`src/rtl/module_acc_1x8_pkg.sv`:
```
// Shared widths, limits and FSM encoding for the 8-lane int4 MAC stage.
// Also provides the accumulator clamp helper used by each lane.
package module_acc_1x8_pkg;

    localparam int ACT_W     = 4;
    localparam int WGT_W     = 4;
    localparam int ACC_W     = 15;
    localparam int MAX_TERMS = 128;
    localparam int CNT_W     = 8;
    localparam int PROD_W    = ACT_W + WGT_W + 1;
    localparam int N_LANES   = 8;

    localparam logic [CNT_W-1:0] CNT_ONE       = CNT_W'(1);
    localparam logic [CNT_W-1:0] CNT_MAX_TERMS = CNT_W'(MAX_TERMS);

    // One extra bit of headroom so a single add never wraps before the clamp.
    localparam logic signed [ACC_W:0] ACC_HI = (ACC_W+1)'((2**(ACC_W-1)) - 1);
    localparam logic signed [ACC_W:0] ACC_LO = (ACC_W+1)'(-(2**(ACC_W-1)));

    typedef enum logic [1:0] {
        S_IDLE  = 2'd0,
        S_ACC   = 2'd1,
        S_FLUSH = 2'd2,
        S_HOLD  = 2'd3
    } state_t;

    function automatic logic signed [ACC_W-1:0] sat_acc(input logic signed [ACC_W:0] v);
        logic signed [ACC_W:0] c;
        c = v;
        if (v > ACC_HI) c = ACC_HI;
        else if (v < ACC_LO) c = ACC_LO;
        return c[ACC_W-1:0];
    endfunction

endpackage

```
`src/rtl/module_acc_1x8_mac_lane.sv`:
```
// One output channel: registered zero-point-corrected product, then a
// saturating accumulate whose clamp flag pulses on the clamping update.
module module_acc_1x8_mac_lane
    import module_acc_1x8_pkg::*;
(
    input  logic                    clk,
    input  logic                    rst,
    input  logic                    i_accept,
    input  logic [ACT_W-1:0]        i_act,
    input  logic [ACT_W-1:0]        i_zp,
    input  logic signed [WGT_W-1:0] i_wgt,
    input  logic                    i_s1_valid,
    input  logic                    i_s1_first,
    output logic signed [ACC_W-1:0] o_acc,
    output logic                    o_clamp
);

    logic signed [ACT_W:0]    w_act_off;
    logic signed [PROD_W-1:0] w_act_ext;
    logic signed [PROD_W-1:0] w_wgt_ext;
    logic signed [PROD_W-1:0] w_prod;
    logic signed [ACC_W:0]    w_base;
    logic signed [ACC_W:0]    w_sum;
    logic signed [PROD_W-1:0] r_prod;
    logic signed [ACC_W-1:0]  r_acc;

    assign w_act_off = $signed({1'b0, i_act}) - $signed({1'b0, i_zp});
    assign w_act_ext = {{(PROD_W-ACT_W-1){w_act_off[ACT_W]}}, w_act_off};
    assign w_wgt_ext = {{(PROD_W-WGT_W){i_wgt[WGT_W-1]}}, i_wgt};
    assign w_prod    = w_act_ext * w_wgt_ext;

    // The first beat of a packet restarts from zero, so nothing carries over.
    assign w_base  = i_s1_first ? '0 : {r_acc[ACC_W-1], r_acc};
    assign w_sum   = w_base + {{(ACC_W+1-PROD_W){r_prod[PROD_W-1]}}, r_prod};
    assign o_clamp = i_s1_valid && ((w_sum > ACC_HI) || (w_sum < ACC_LO));
    assign o_acc   = r_acc;

    always_ff @(posedge clk or posedge rst) begin
        if (rst) begin
            r_prod <= '0;
            r_acc  <= '0;
        end else begin
            if (i_accept) r_prod <= w_prod;
            if (i_s1_valid) r_acc <= sat_acc(w_sum);
        end
    end

endmodule

```
`src/rtl/module_acc_1x8.sv`:
```
// 8-lane int4 dot-product accumulator: packet FSM, term counter, overflow
// latch and valid/ready handshakes around eight MAC lanes.
module module_acc_1x8
    import module_acc_1x8_pkg::*;
(
    input  logic                    clk,
    input  logic                    rst,
    input  logic [ACT_W-1:0]        i_act_zero_point,
    input  logic                    i_in_valid,
    output logic                    o_in_ready,
    input  logic                    i_in_last,
    input  logic [ACT_W-1:0]        i_act,
    input  logic signed [WGT_W-1:0] i_wgt_0,
    input  logic signed [WGT_W-1:0] i_wgt_1,
    input  logic signed [WGT_W-1:0] i_wgt_2,
    input  logic signed [WGT_W-1:0] i_wgt_3,
    input  logic signed [WGT_W-1:0] i_wgt_4,
    input  logic signed [WGT_W-1:0] i_wgt_5,
    input  logic signed [WGT_W-1:0] i_wgt_6,
    input  logic signed [WGT_W-1:0] i_wgt_7,
    output logic                    o_out_valid,
    input  logic                    i_out_ready,
    output logic signed [ACC_W-1:0] o_acc_result_0,
    output logic signed [ACC_W-1:0] o_acc_result_1,
    output logic signed [ACC_W-1:0] o_acc_result_2,
    output logic signed [ACC_W-1:0] o_acc_result_3,
    output logic signed [ACC_W-1:0] o_acc_result_4,
    output logic signed [ACC_W-1:0] o_acc_result_5,
    output logic signed [ACC_W-1:0] o_acc_result_6,
    output logic signed [ACC_W-1:0] o_acc_result_7,
    output logic                    o_ovf
);

    state_t                  r_state, w_state_next;
    logic                    r_rdy_en;
    logic                    r_s1_valid, r_s1_first;
    logic                    r_out_valid, r_ovf;
    logic [CNT_W-1:0]        r_cnt, w_cnt_next;
    logic                    w_accept, w_out_hs, w_first;
    logic signed [WGT_W-1:0] w_wgt   [N_LANES];
    logic signed [ACC_W-1:0] w_acc   [N_LANES];
    logic [N_LANES-1:0]      w_clamp;

    assign w_wgt[0] = i_wgt_0;
    assign w_wgt[1] = i_wgt_1;
    assign w_wgt[2] = i_wgt_2;
    assign w_wgt[3] = i_wgt_3;
    assign w_wgt[4] = i_wgt_4;
    assign w_wgt[5] = i_wgt_5;
    assign w_wgt[6] = i_wgt_6;
    assign w_wgt[7] = i_wgt_7;

    // r_rdy_en is cleared by reset so in_ready is low while rst is asserted.
    assign o_in_ready  = r_rdy_en && ((r_state == S_IDLE) || (r_state == S_ACC));
    assign w_accept    = i_in_valid && o_in_ready;
    assign w_first     = (r_state == S_IDLE);
    assign w_out_hs    = r_out_valid && i_out_ready;
    assign o_out_valid = r_out_valid;
    assign o_ovf       = r_ovf;
    assign w_cnt_next  = w_first ? CNT_ONE : ((r_cnt == '1) ? r_cnt : r_cnt + CNT_ONE);

    always_comb begin
        w_state_next = r_state;
        case (r_state)
            S_IDLE, S_ACC: if (w_accept) w_state_next = i_in_last ? S_FLUSH : S_ACC;
            S_FLUSH:       w_state_next = S_HOLD;
            S_HOLD:        if (w_out_hs) w_state_next = S_IDLE;
            default:       w_state_next = S_IDLE;
        endcase
    end

    always_ff @(posedge clk or posedge rst) begin
        if (rst) begin
            r_state     <= S_IDLE;
            r_rdy_en    <= 1'b0;
            r_s1_valid  <= 1'b0;
            r_s1_first  <= 1'b0;
            r_out_valid <= 1'b0;
            r_ovf       <= 1'b0;
            r_cnt       <= '0;
        end else begin
            r_state     <= w_state_next;
            r_rdy_en    <= 1'b1;
            r_s1_valid  <= w_accept;
            r_s1_first  <= w_first;
            // Results settle one edge after FLUSH, so valid trails HOLD entry by a cycle.
            r_out_valid <= (r_state == S_HOLD) && !w_out_hs;
            if (w_accept) r_cnt <= w_cnt_next;
            if (w_accept && w_first)
                r_ovf <= 1'b0;
            else if ((w_accept && (w_cnt_next > CNT_MAX_TERMS)) || (|w_clamp))
                r_ovf <= 1'b1;
        end
    end

    generate
        for (genvar gi = 0; gi < N_LANES; gi++) begin : g_lane
            module_acc_1x8_mac_lane u_lane (
                .clk        (clk),
                .rst        (rst),
                .i_accept   (w_accept),
                .i_act      (i_act),
                .i_zp       (i_act_zero_point),
                .i_wgt      (w_wgt[gi]),
                .i_s1_valid (r_s1_valid),
                .i_s1_first (r_s1_first),
                .o_acc      (w_acc[gi]),
                .o_clamp    (w_clamp[gi])
            );
        end
    endgenerate

    assign o_acc_result_0 = w_acc[0];
    assign o_acc_result_1 = w_acc[1];
    assign o_acc_result_2 = w_acc[2];
    assign o_acc_result_3 = w_acc[3];
    assign o_acc_result_4 = w_acc[4];
    assign o_acc_result_5 = w_acc[5];
    assign o_acc_result_6 = w_acc[6];
    assign o_acc_result_7 = w_acc[7];

endmodule

```
`config.mk`:
```
export PLATFORM = asap7
export DESIGN_NAME = module_acc_1x8
export DESIGN_NICKNAME = d
export VERILOG_FILES = /design/src/rtl/module_acc_1x8_pkg.sv /design/src/rtl/module_acc_1x8_mac_lane.sv /design/src/rtl/module_acc_1x8.sv
export SDC_FILE = /design/constraint.sdc
export NUM_CORES = 1
export LEC_CHECK = 0
export BUFFER_PORTS_ARGS = -buffer_cell BUFx2_ASAP7_75t_R
export CORE_ASPECT_RATIO = 0.5
export CORE_MARGIN = 2.5
export CORE_UTILIZATION = 55
export CORNER = TC
export CTS_BUF_LIST = BUFx16f_ASAP7_75t_R
export DETAILED_ROUTE_END_ITERATION = 12
export GPL_TIMING_DRIVEN = 0
export PLACE_DENSITY_LB_ADDON = 0.05
export SKIP_LAST_GASP = 1
export SLEW_MARGIN = 30
export SYNTH_ARGS = -nofsm -noshare
export SYNTH_HDL_FRONTEND = slang
export SYNTH_SLANG_ARGS = --single-unit
```
`constraint.sdc`:
```
# times in ps, capacitances in fF
create_clock -name clk -period 1470 [get_ports clk]
set_input_delay 294 -clock clk [delete_from_list [all_inputs] [get_ports clk]]
set_output_delay 294 -clock clk [all_outputs]
set_load 2 [all_outputs]
```
==> results of run 1 <==
power by group through the flow:
stage               Sequential (µW)  Clock, µW  Combinational [µW]
finish                          359        165                1710
global route                    363        170                1770
CTS                             357        164                1690
detailed placement              360          0                1690
global placement                362          0                1670
floorplan                       345          0                1460
worst paths after layout:
check                      slack [ps]                                    end  cells after the start
setup / recovery                  258                      o_ovf$_DFFE_PP0P_                     25
hold / removal                     57                   r_cnt[3]$_DFFE_PP0P_                      1
setup reg to reg                  258                      o_ovf$_DFFE_PP0P_                     25
hold reg to reg                    57                   r_cnt[3]$_DFFE_PP0P_                      1
max in group asynchronous        1089  g_lane[6].u_lane.o_acc[2]$_DFFE_PP0P_                      4
min in group asynchronous         234  g_lane[0].u_lane.o_acc[5]$_DFFE_PP0P_                      2
through the flow:
stage	cells	worst slack, ps
final	3033	258
after global placement	2996	277
after detailed placement	3001	281
after CTS	3033	278
after floorplan	2693	503
after global routing	3033	237
cells in the final DEF, fill, tap and decap left out, types with 29 or more instances in the layout:
| cell | Yosys | routed |
|---|---|---|
| NOR2x1 | 75 | 75 |
| NAND2x1 | 212 | 212 |
| TIEHIx1 | 1 | 200 |
| OA211x2 | 60 | 60 |
| AND2x2 | 242 | 242 |
| OR4x1 | 39 | 39 |
| AND3x1 | 58 | 58 |
| DFFASRHQNx1 | 199 | 199 |
| BUFx2 | 151 | 301 |
| AO21x1 | 179 | 179 |
| OAI21x1 | 67 | 67 |
| AOI22x1 | 29 | 29 |
| FAx1 | 125 | 125 |
| XOR2x2 | 35 | 35 |
| INVx1 | 283 | 282 |
| OR2x2 | 45 | 45 |
| XNOR2x2 | 177 | 177 |
| OR3x1 | 88 | 88 |
| OA21x2 | 161 | 161 |
| AOI21x1 | 31 | 31 |
| AO221x1 | 36 | 36 |
per-layer routing:
metal	vias to the layer above	routed length [µm]	track usage
M7	-	0	0
M2	14434	3370	0.311
M5	8	214	0.0194
M4	215	1430	0.0452
M3	2125	4300	0.246
M6	0	5	0
M1	8641	-	-
logic make-up (layout without fill, tap and decap cells):
family | Yosys count | after routing | synth area share
adders and majority gates | 142 | 142 | 0.0885
DFF | 199 | 199 | 0.241
and+or+nand+nor | 826 | 826 | 0.240
other | 1 | 200 | 0.000139
buffers and inverters | 458 | 645 | 0.0813
AOI/OAI and AO/OA | 655 | 655 | 0.240
xor gates and xnor gates | 213 | 213 | 0.109
final cells by class:
class	instances	area (µm²)	area share
plain buffers	168	12.7	0.0365
clock buffers	17	5.45	0.0157
clock inverters	15	2.83	0.00813
inverters	290	12.8	0.0369
multi-input cells	1836	213	0.611
flip-flops and latches	199	75.4	0.217
well taps	153	4.46	0.0128
tie cells	200	8.75	0.0251
repair buffers	155	13.0	0.0374
state kept, by name (all words and copies together) (netlist names):
name,count
r_cnt,8
r_s1_valid,1
g_lane.u_lane.r_prod,64
g_lane.u_lane.o_acc,120
r_s1_first,1
r_state,2
o_ovf,1
o_out_valid,1
r_rdy_en,1
==> summary.txt, run 1 <==
Status
  • Outcome: finished clean

Yosys
  • Distinct cell type count after synthesis: 51
  • Most instantiated cells after synthesis: 283 x INVx1, 242 x AND2x2, 212 x NAND2x1, 199 x DFFASRHQNx1, 179 x AO21x1
  • Avg Inst Size Synth: 0.126 µm²
  • Ys async rst share: 1.00
  • Synthesized area: between 300 and 400 µm²
  • Synth Warn #: 1
  • Post-synthesis cell type with the largest combined area: DFFASRHQNx1
  • Post-synthesis sequential area ratio: 0.241
  • Yosys reg bits: 199
  • Synth area leaders: DFFASRHQNx1 24%, XNOR2x2 9.1%, FAx1 8.1%, AND2x2 6.8%, NAND2x1 5.9%
  • Area share of the leading cell type in the synthesized netlist: 0.241
  • Synthesized instance count: ~2500
  • Most frequent cell after synthesis: INVx1
  • Most used DFF post-synth: DFFASRHQNx1

Global route
  • Total global-route track usage: 0.127
  • Largest net degree at the start of global routing: 41
  • First-pass GRT wire length: 13400 µm
  • Total global routing overflow: 0
  • Vias in the first global route: 21384

Clock tree
  • Post-cts resize count: 0
  • CTS clk-pin slew, worst paths: 17 ps
  • H-tree depth: 4
  • Hold-fix buffers, CTS: 0
  • CTS Buf Count: 17
  • CTS tree: built
  • Post-CTS setup repair buffer count: 0
  • Clock root buffer: BUFx16f
  • Clock latency on the worst-skew pair: 69 ps
  • Clk buf depth: 2
  • Clk sinks: between 150 and 200

Die
  • Rows: 61
  • Placeable Area: 555 µm²
  • Die width: 38.8 µm
  • Initial core utilization: 0.565
  • I/O Pins: 168
  • Die height: approximately 22 µm
  • Die area: 848 µm²

Critical path
  • Max stage delay on crit path: about 120 ps
  • Worst Path Arrival: 1275 ps
  • WS Path Type: reg -> reg
  • Setup crit start kind: register
  • Crit end category: register
  • Worst r2r src: r_s1_first$_DFF_PP0_
  • WP data required: 1533 ps
  • CP top delay family: buffers and inverters
  • Critical Path Fanout Max: 10
  • Buffers & Inverters on Critical Path: 8
  • CP dominant cell by count: BUFx2
  • Slowest-stage cell, CP: FAx1
  • Worst setup path startpoint: r_s1_first$_DFF_PP0_

Drt
  • Via count: around 25000
  • Post-route ant nets: 0
  • Via density: approximately 8.4
  • Drt first pass iters: 5
  • Number of DRC markers in iteration 0: roughly 830
  • DRC Markers: 0
  • Detailed Route WL: a little over 9000 µm
  • Routed length per placed instance: 3.07 µm

Final layout
  • Final core utilization: 0.627
  • Final instance area: 348 µm²
  • Layout fillers: ~3300
  • Area growth, synth to finish: 11.0%
  • Proportion of layout cells with a drive suffix above 1: 0.399
  • Final net count: between 3000 and 4000
  • Antenna diodes: 0

Timing
  • RSZ-0062 raised after global routing: false
  • Fin crit share: 0.824
  • Setup TNS Final: 0 ps
  • Clk_skew: 9.51 ps
  • Max_slew headroom: 0.469
  • Worst slew pin tran: ~170 ps
  • Final slew viol count: 0
  • Hold Violations, Final: 0
  • Max Clk Rate: between 0.8 and 0.9 GHz
  • Setup violators final: 0
  • Final min period: about 1200 ps
  • WHS: around 57 ps

Power and ir drop
  • Overall power: 2230 µW
  • Part of the power in registers: 0.161
  • P_int: 1190 µW
  • Power density over the cells: 6410 nW/µm²
  • Leak: 0.249 µW
  • Sw frac: 0.467
  • Switching power: approximately 1000 µW
  • Clk pwr share: 0.074
  • Peak VDD IR: 2.39 mV
  • Gate power share: 0.765

Place
  • PortBufs: 150
  • Gpl congestion: 0.607
  • Post-DP HPWL: 7150 µm
  • Post-DP Area: 340 µm²

Flow run
  • Total of max-cap violations: 0

Hold path
  • Hold path start: r_cnt[3]$_DFFE_PP0P_
  • Worst min path class: reg -> reg
No activity file was read; power rests on OpenSTA's default activity.
==> run 2: changes to the inputs <==
clock period = 1160 ps   (was 1470 ps; I/O delays follow)
==> summary.txt, run 2 (same netlist as run 1, synthesis figures left out) <==
Status
  • Outcome: finished clean

Clock tree
  • Clock root buffer: BUFx16f
  • CTS Buf Count: 17 (unchanged)
  • Clock latency on the worst-skew pair: 68 ps (about the same)
  • Clk sinks: 199 (unchanged)
  • CTS tree: built
  • H-tree depth: 4 (unchanged)
  • Clk buf depth: 2 (unchanged)
  • Hold-fix buffers, CTS: 0 (unchanged)
  • CTS clk-pin slew, worst paths: 18 ps (about the same)

Drt
  • M3 routed WL: 4300 µm (+0.12%)
  • DRC Markers: 0 (unchanged)
  • Post-route ant nets: 0 (unchanged)
  • Wire length on M2: 3400 µm (+0.71%)
  • Routed length per placed instance: 3.07 µm (-0.12%)
  • Number of DRC markers in iteration 0: 835 (+0.12%)
  • M4 wire len: 1420 µm (-0.70%)
  • Detailed Route WL: 9340 µm (+0.17%)
  • Drt first pass iters: 4 (-1)
  • Via density: 8.38 (about the same)
  • Via count: 25503 (+0.31%)

Critical path
  • WS Path Type: reg -> reg
  • Critical Path Fanout Max: 10 (unchanged)
  • WP data required: 1224 ps (-310 ps)
  • Worst Path Arrival: 1204 ps (-71 ps)
  • Setup crit start kind: register
  • Worst r2r src: r_s1_first$_DFF_PP0_
  • Reg2Reg Depth: 25 (unchanged)
  • Crit end category: register
  • FF-to-FF End: o_ovf$_DFFE_PP0P_
  • Reg2Reg Setup Slack: 20 ps (-239 ps)

Timing
  • Max_slew headroom: 0.554 (+0.0841)
  • Hold Violations, Final: 0 (unchanged)
  • Max Clk Rate: 0.877 GHz (+6.3%)
  • Clk_skew: 9.73 ps (+0.218 ps)
  • Final slew viol count: 0 (unchanged)
  • Fin crit share: 0.983 (+0.159)
  • Setup TNS Final: 0 ps (unchanged)
  • Worst slew pin tran: 143 ps (-26.9 ps)
  • WHS: 57.4 ps (-0.0240 ps)
  • Setup violators final: 0 (unchanged)
  • RSZ-0062 raised after global routing: false
  • Final min period: 1140 ps (-71.5 ps)

Power and ir drop
  • Switching power: 1320 µW (+27%)
  • Leak: 0.250 µW (+0.40%)
  • Gate power share: 0.767 (+0.002)
  • Peak VDD IR: 3.16 mV (+32%)
  • Sw frac: 0.465 (-0.00160)
  • Power density over the cells: 8160 nW/µm² (+27%)
  • Part of the power in registers: 0.159 (-0.002)
  • P_int: 1520 µW (+28%)
  • Clk pwr share: 0.073 (about the same)

Die
  • I/O Pins: 168 (unchanged)
  • Die height: 21.9 µm (unchanged)
  • Initial core utilization: 0.565 (unchanged)
  • Die width: 38.8 µm (unchanged)
  • Placeable Area: 555 µm² (unchanged)
  • Rows: 61 (unchanged)
  • Die area: 848 µm² (unchanged)

Final layout
  • Commonest non-fill, non-tap cell in the layout: BUFx2
  • Max FFs per register: 120 (unchanged)
  • Antenna diodes: 0 (unchanged)
  • Area growth, synth to finish: 11.3%
  • Commonest cells after routing, fill and taps aside: 301 x BUFx2, 282 x INVx1, 242 x AND2x2
  • Proportion of layout cells with a drive suffix above 1: 0.401 (+0.00187)
  • Final net count: 3046 (+0.30%)
  • Final instance area: 349 µm² (+0.23%)

Global route
  • Total global-route track usage: 0.128 (+0.000142)
  • Largest net degree at the start of global routing: 41 (unchanged)
  • First-pass GRT wire length: 13400 µm (about the same)
  • Vias in the first global route: 21404 (+0.094%)
  • Total global routing overflow: 0 (unchanged)

Hold path
  • Hold Path Stages: 1 (unchanged)
  • Worst Hold End: r_cnt[3]$_DFFE_PP0P_
  • Worst min path class: reg -> reg
  • Hold path start: r_cnt[3]$_DFFE_PP0P_

Flow run
  • Total of max-cap violations: 0 (unchanged)

Place
  • Gpl congestion: 0.607 (unchanged)
  • Post-DP Area: 340 µm² (unchanged)
  • PortBufs: 150 (unchanged)
  • Post-DP HPWL: 7150 µm (unchanged)
run 2: cell types whose count changed in the layout (fill, tap and decap cells not counted), sizes merged:
cell and delta:
BUF +9
run 2: worst max-delay path, cell delays in order (launching register included):
cell         delay [ps]
DFFASRHQNx1          74
BUFx6f               32
BUFx3                33
BUFx3                42
BUFx3                45
BUFx2                51
BUFx2                55
BUFx2                59
BUFx2                61
NAND2x1              23
FAx1                 35
INVx1                35
OA21x2               34
OR3x1                39
AO31x2               28
OR4x1                41
AO31x2               24
AO211x2              30
OA21x2               25
OA211x2              37
FAx1                106
AND2x2               57
OR3x1                42
OR4x1                44
AO21x1               31
OA21x2               26
run 2: area by class of cell:
| type | count | area (µm²) |
|---|---|---|
| tie | 200 | 8.75 |
| sequential | 199 | 75.4 |
| clock buffer | 17 | 5.45 |
| clock inverter | 15 | 2.83 |
| fill | 3252 | 206 |
| buffer | 168 | 12.7 |
| timing repair buffer | 164 | 13.8 |
| inverter | 290 | 12.8 |
| tap | 153 | 4.46 |
| multi-input combinational | 1836 | 213 |
run 2: power groups by stage:
stage / clock network (µW) / logic (µW) / registers [µW]
6_report: 209 / 2180 / 454
5_1_grt: 215 / 2260 / 460
4_1_cts: 208 / 2150 / 451
3_5_place_dp: 0 / 2140 / 456
3_3_place_gp: 0 / 2120 / 459
2_1_floorplan: 0 / 1840 / 438
run 2: layer usage:
metal	vias up	track usage	part of all wire
M7	-	0	0.00011
M4	202	0.0451	0.15
M6	2	0	0.00032
M5	10	0.0194	0.023
M2	14542	0.312	0.36
M1	8660	-	-
M3	2087	0.245	0.46
run 2: worst max-delay path by stage:
stage / startpoint / to / slack (ps)
global placement: r_s1_first$_DFF_PP0_ / o_ovf$_DFFE_PP0P_ / -33
floorplan: r_s1_first$_DFF_PP0_ / o_ovf$_DFFE_PP0P_ / 200
CTS: r_s1_first$_DFF_PP0_ / o_ovf$_DFFE_PP0P_ / 2
detailed placement: r_s1_first$_DFF_PP0_ / o_ovf$_DFFE_PP0P_ / -29
finish: r_s1_first$_DFF_PP0_ / o_ovf$_DFFE_PP0P_ / 20
global route: r_s1_first$_DFF_PP0_ / o_ovf$_DFFE_PP0P_ / 4
run 2: timing repair:
action,in CTS,in global routing
endpoints found under the hold margin,0,0
gates resized for setup,0,0
pin swaps,1,3
endpoints found under the setup margin,6,7
setup buffers,3,6
run 2: metrics by stage:
step	power (µW)	setup slack (ps)	util	cells
6_report	2850	19.6	0.629	3042
5_1_grt	2930	3.88	0.629	3042
4_1_cts	2810	1.97	0.628	3036
3_5_place_dp	2600	-29.1	0.612	3001
3_3_place_gp	2580	-33.1	0.609	2996
2_1_floorplan	2280	200	-	2693
==> run 3: changes to the inputs <==
ABC_AREA = 1   (was not set)
==> summary.txt, run 3 <==
Drt
  • Via count: 21592 (-15%)
  • Wire length on M2: 2830 µm (-17%)
  • Post-route ant nets: 0 (unchanged)
  • M4 wire len: 1100 µm (-23%)
  • Number of DRC markers in iteration 0: 562 (-33%)
  • Drt first pass iters: 4 (unchanged)
  • Detailed Route WL: 7460 µm (-20%)
  • DRC Markers: 0 (unchanged)
  • Via density: 7.54 (-10%)
  • Routed length per placed instance: 2.61 µm (-15%)
  • M3 routed WL: 3350 µm (-22%)

Final layout
  • Multi-input combinational cell area: 178 µm² (-16%)
  • Final net count: 2875 (-5.6%)
  • Proportion of layout cells with a drive suffix above 1: 0.261 (-0.140)
  • Final core utilization: 0.629 (+0.000644)
  • Antenna diodes: 0 (unchanged)
  • Area growth, synth to finish: 12.1%
  • Commonest non-fill, non-tap cell in the layout: INVx1
  • Layout fillers: 2936 (-9.7%)
  • Sequential cell area: 75.4 µm² (unchanged)
  • Commonest cells after routing, fill and taps aside: 420 x INVx1, 248 x BUFx2, 223 x NOR2x1
  • Max FFs per register: 120 (unchanged)

Critical path
  • Reg2Reg Depth: 26 (+4.0%)
  • Critical Path Fanout Max: 10 (unchanged)
  • WS Path Type: in -> reg
  • Worst r2r src: r_s1_first$_DFF_PP0_
  • Setup crit start kind: input pin
  • FF-to-FF End: o_ovf$_DFFE_PP0P_
  • Reg2Reg Setup Slack: 214 ps (+195 ps)
  • Crit-path cells: BUFx2 > INVx1 > NOR2x1 > FAx1 > BUFx2 > BUFx2 > BUFx2 > AND2x2 > FAx1 > INVx1 > FAx1 > FAx1 > AND3x1 > FAx1 > INVx1 > FAx1 > FAx1 > AND3x1 > AO21x1
  • WP data required: 1200 ps (-24 ps)
  • Crit end category: register
  • Slowest-stage cell, CP: FAx1
  • Max stage delay on crit path: 118 ps (+11 ps)
  • CP dominant cell by count: FAx1
  • Worst Path Arrival: 1001 ps (-203 ps)

Flow run
  • Total of max-cap violations: 0 (unchanged)

Yosys
  • Synth Warn #: 1 (unchanged)
  • Area share of the leading cell type in the synthesized netlist: 0.270 (+0.0294)
  • Most frequent cell after synthesis: INVx1
  • Synthesized area: 279 µm² (-11%)
  • Most used DFF post-synth: DFFASRHQNx1
  • Distinct cell type count after synthesis: 44 (-14%)
  • Most instantiated cells after synthesis: 418 x INVx1, 223 x NOR2x1, 220 x AO21x1, 199 x DFFASRHQNx1, 196 x AND2x2
  • Post-synthesis sequential area ratio: 0.270 (+0.0294)
  • Post-synthesis cell type with the largest combined area: DFFASRHQNx1
  • Yosys reg bits: 199 (unchanged)
  • Synthesized instance count: 2314 (-7.2%)
  • Avg Inst Size Synth: 0.121 µm² (-3.9%)
  • Ys async rst share: 1.00 (unchanged)
  • Synth area leaders: DFFASRHQNx1 27%, FAx1 9.1%, NOR2x1 7.0%, AO21x1 6.9%, INVx1 6.5%

Timing
  • Setup TNS Final: 0 ps (unchanged)
  • Max Clk Rate: 1.04 GHz (+19%)
  • Hold Violations, Final: 0 (unchanged)
  • Fin crit share: 0.828 (-0.155)
  • Setup violators final: 0 (unchanged)
  • Final min period: 961 ps (-180 ps)
  • RSZ-0062 raised after global routing: false
  • Max_slew headroom: 0.513 (-0.0401)
  • Final slew viol count: 0 (unchanged)
  • Clk_skew: 9.00 ps (-0.726 ps)
  • Worst slew pin tran: 156 ps (+12.8 ps)

Die
  • Die width: 36.9 µm (-4.9%)
  • Die height: 20.9 µm (-4.3%)
  • Rows: 58 (-4.9%)
  • I/O Pins: 168 (unchanged)
  • Die area: 772 µm² (-9.0%)
  • Initial core utilization: 0.561 (-0.00395)
  • Placeable Area: 498 µm² (-10%)

Power and ir drop
  • Leak: 0.214 µW (-15%)
  • Power density over the cells: 8020 nW/µm² (-1.7%)
  • Peak VDD IR: 2.82 mV (-11%)

Clock tree
  • Post-CTS setup repair buffer count: 0 (-3)
  • H-tree depth: 4 (unchanged)
  • Clk sinks: 199 (unchanged)
  • Hold-fix buffers, CTS: 0 (unchanged)
  • Clock root buffer: BUFx16f
  • Clock latency on the worst-skew pair: 67 ps (about the same)
  • Post-cts resize count: 0 (unchanged)
  • Clk buf depth: 2 (unchanged)
  • CTS clk-pin slew, worst paths: 18 ps (about the same)
  • CTS Buf Count: 17 (unchanged)
  • CTS tree: built

Place
  • PortBufs: 167 (+11%)
  • Gpl congestion: 0.612 (+0.84%)
  • Post-DP HPWL: 6030 µm (-16%)

Global route
  • Largest net degree at the start of global routing: 41 (unchanged)
  • Vias in the first global route: 18561 (-13%)
  • First-pass GRT wire length: 10900 µm (-19%)
  • Total global-route track usage: 0.114 (-0.0134)
  • Total global routing overflow: 0 (unchanged)

Hold path
  • Hold Path Stages: 1 (unchanged)
  • Worst min path class: reg -> reg
  • Worst Hold End: g_lane[3].u_lane.o_acc[2]$_DFFE_PP0P_
  • Hold path start: g_lane[3].u_lane.o_acc[2]$_DFFE_PP0P_

Status
  • Outcome: finished clean
run 3: cell count changes in the layout (fill, tap and decap cells not counted), sizes merged, moves of 61 or more:
cell	previous run	this run
BUF	349	284
XNOR2	178	28
NOR2	75	224
INV	299	435
XOR2	35	96
OA21	161	37
run 3: critical path, delay by kind of cell:
kind	cells	cell delay, ps
simple gates	4	112
fa+ha+maj	7	418
buf+inv	7	216
compound gates	1	16
run 3: kinds of logic after synthesis:
| kind of cell | count (synthesis) | share of synthesized area |
|---|---|---|
| buf+inv | 517 | 0.0945 |
| other cells | 1 | 0.000157 |
| xor+xnor | 124 | 0.0712 |
| flops | 199 | 0.270 |
| fa+ha+maj | 135 | 0.0960 |
| simple gates | 800 | 0.257 |
| compound gates | 538 | 0.211 |
run 3: report_power, final:
group          leakage, µW  internal [µW]  total [µW]  switching (µW)
combinational        0.169            823        1900            1080
clock              0.00990            105         194            88.4
sequential          0.0351            337         420            82.9
run 3: area by class of cell:
class,instances,area share
multi-input combinational,1597,0.567
sequential,199,0.241
inverter,423,0.0597
timing repair buffer,173,0.0454
tie,200,0.0279
buffer,94,0.0247
clock buffer,17,0.0174
tap,146,0.0136
clock inverter,13,0.00409
run 3: routing by layer:
layer / part of all wire / GRT usage
M2: 0.38 / 0.286
M4: 0.15 / 0.0404
M7: 0 / 0
M5: 0.024 / 0.0186
M3: 0.45 / 0.215
M6: 0 / 0
run 3: how the worst max path moves through the flow:
stage	to	depth (start not counted)	slack (ps)	from
after floorplan	g_lane[5].u_lane.r_prod[6]$_DFFE_PP0P_	18	290	i_act_zero_point[0]
after global placement	g_lane[6].u_lane.r_prod[6]$_DFFE_PP0P_	19	137	i_act_zero_point[0]
after detailed placement	g_lane[6].u_lane.r_prod[6]$_DFFE_PP0P_	19	139	i_act_zero_point[0]
after CTS	g_lane[6].u_lane.r_prod[6]$_DFFE_PP0P_	19	206	i_act_zero_point[0]
after global routing	g_lane[6].u_lane.r_prod[6]$_DFFE_PP0P_	19	162	i_act_zero_point[0]
final	g_lane[6].u_lane.r_prod[6]$_DFFE_PP0P_	19	199	i_act_zero_point[0]
run 3: through the flow:
step	instance area [µm²]	hold WS (ps)	power, µW	worst slack (ps)	instances
final	313	56.9	2510	199	2862
after global routing	313	59.5	2610	162	2862
after CTS	313	57.1	2510	206	2862
after detailed placement	307	56.8	2310	139	2832
after global placement	305	56.8	2300	137	2826
after floorplan	288	55.4	2040	290	2513
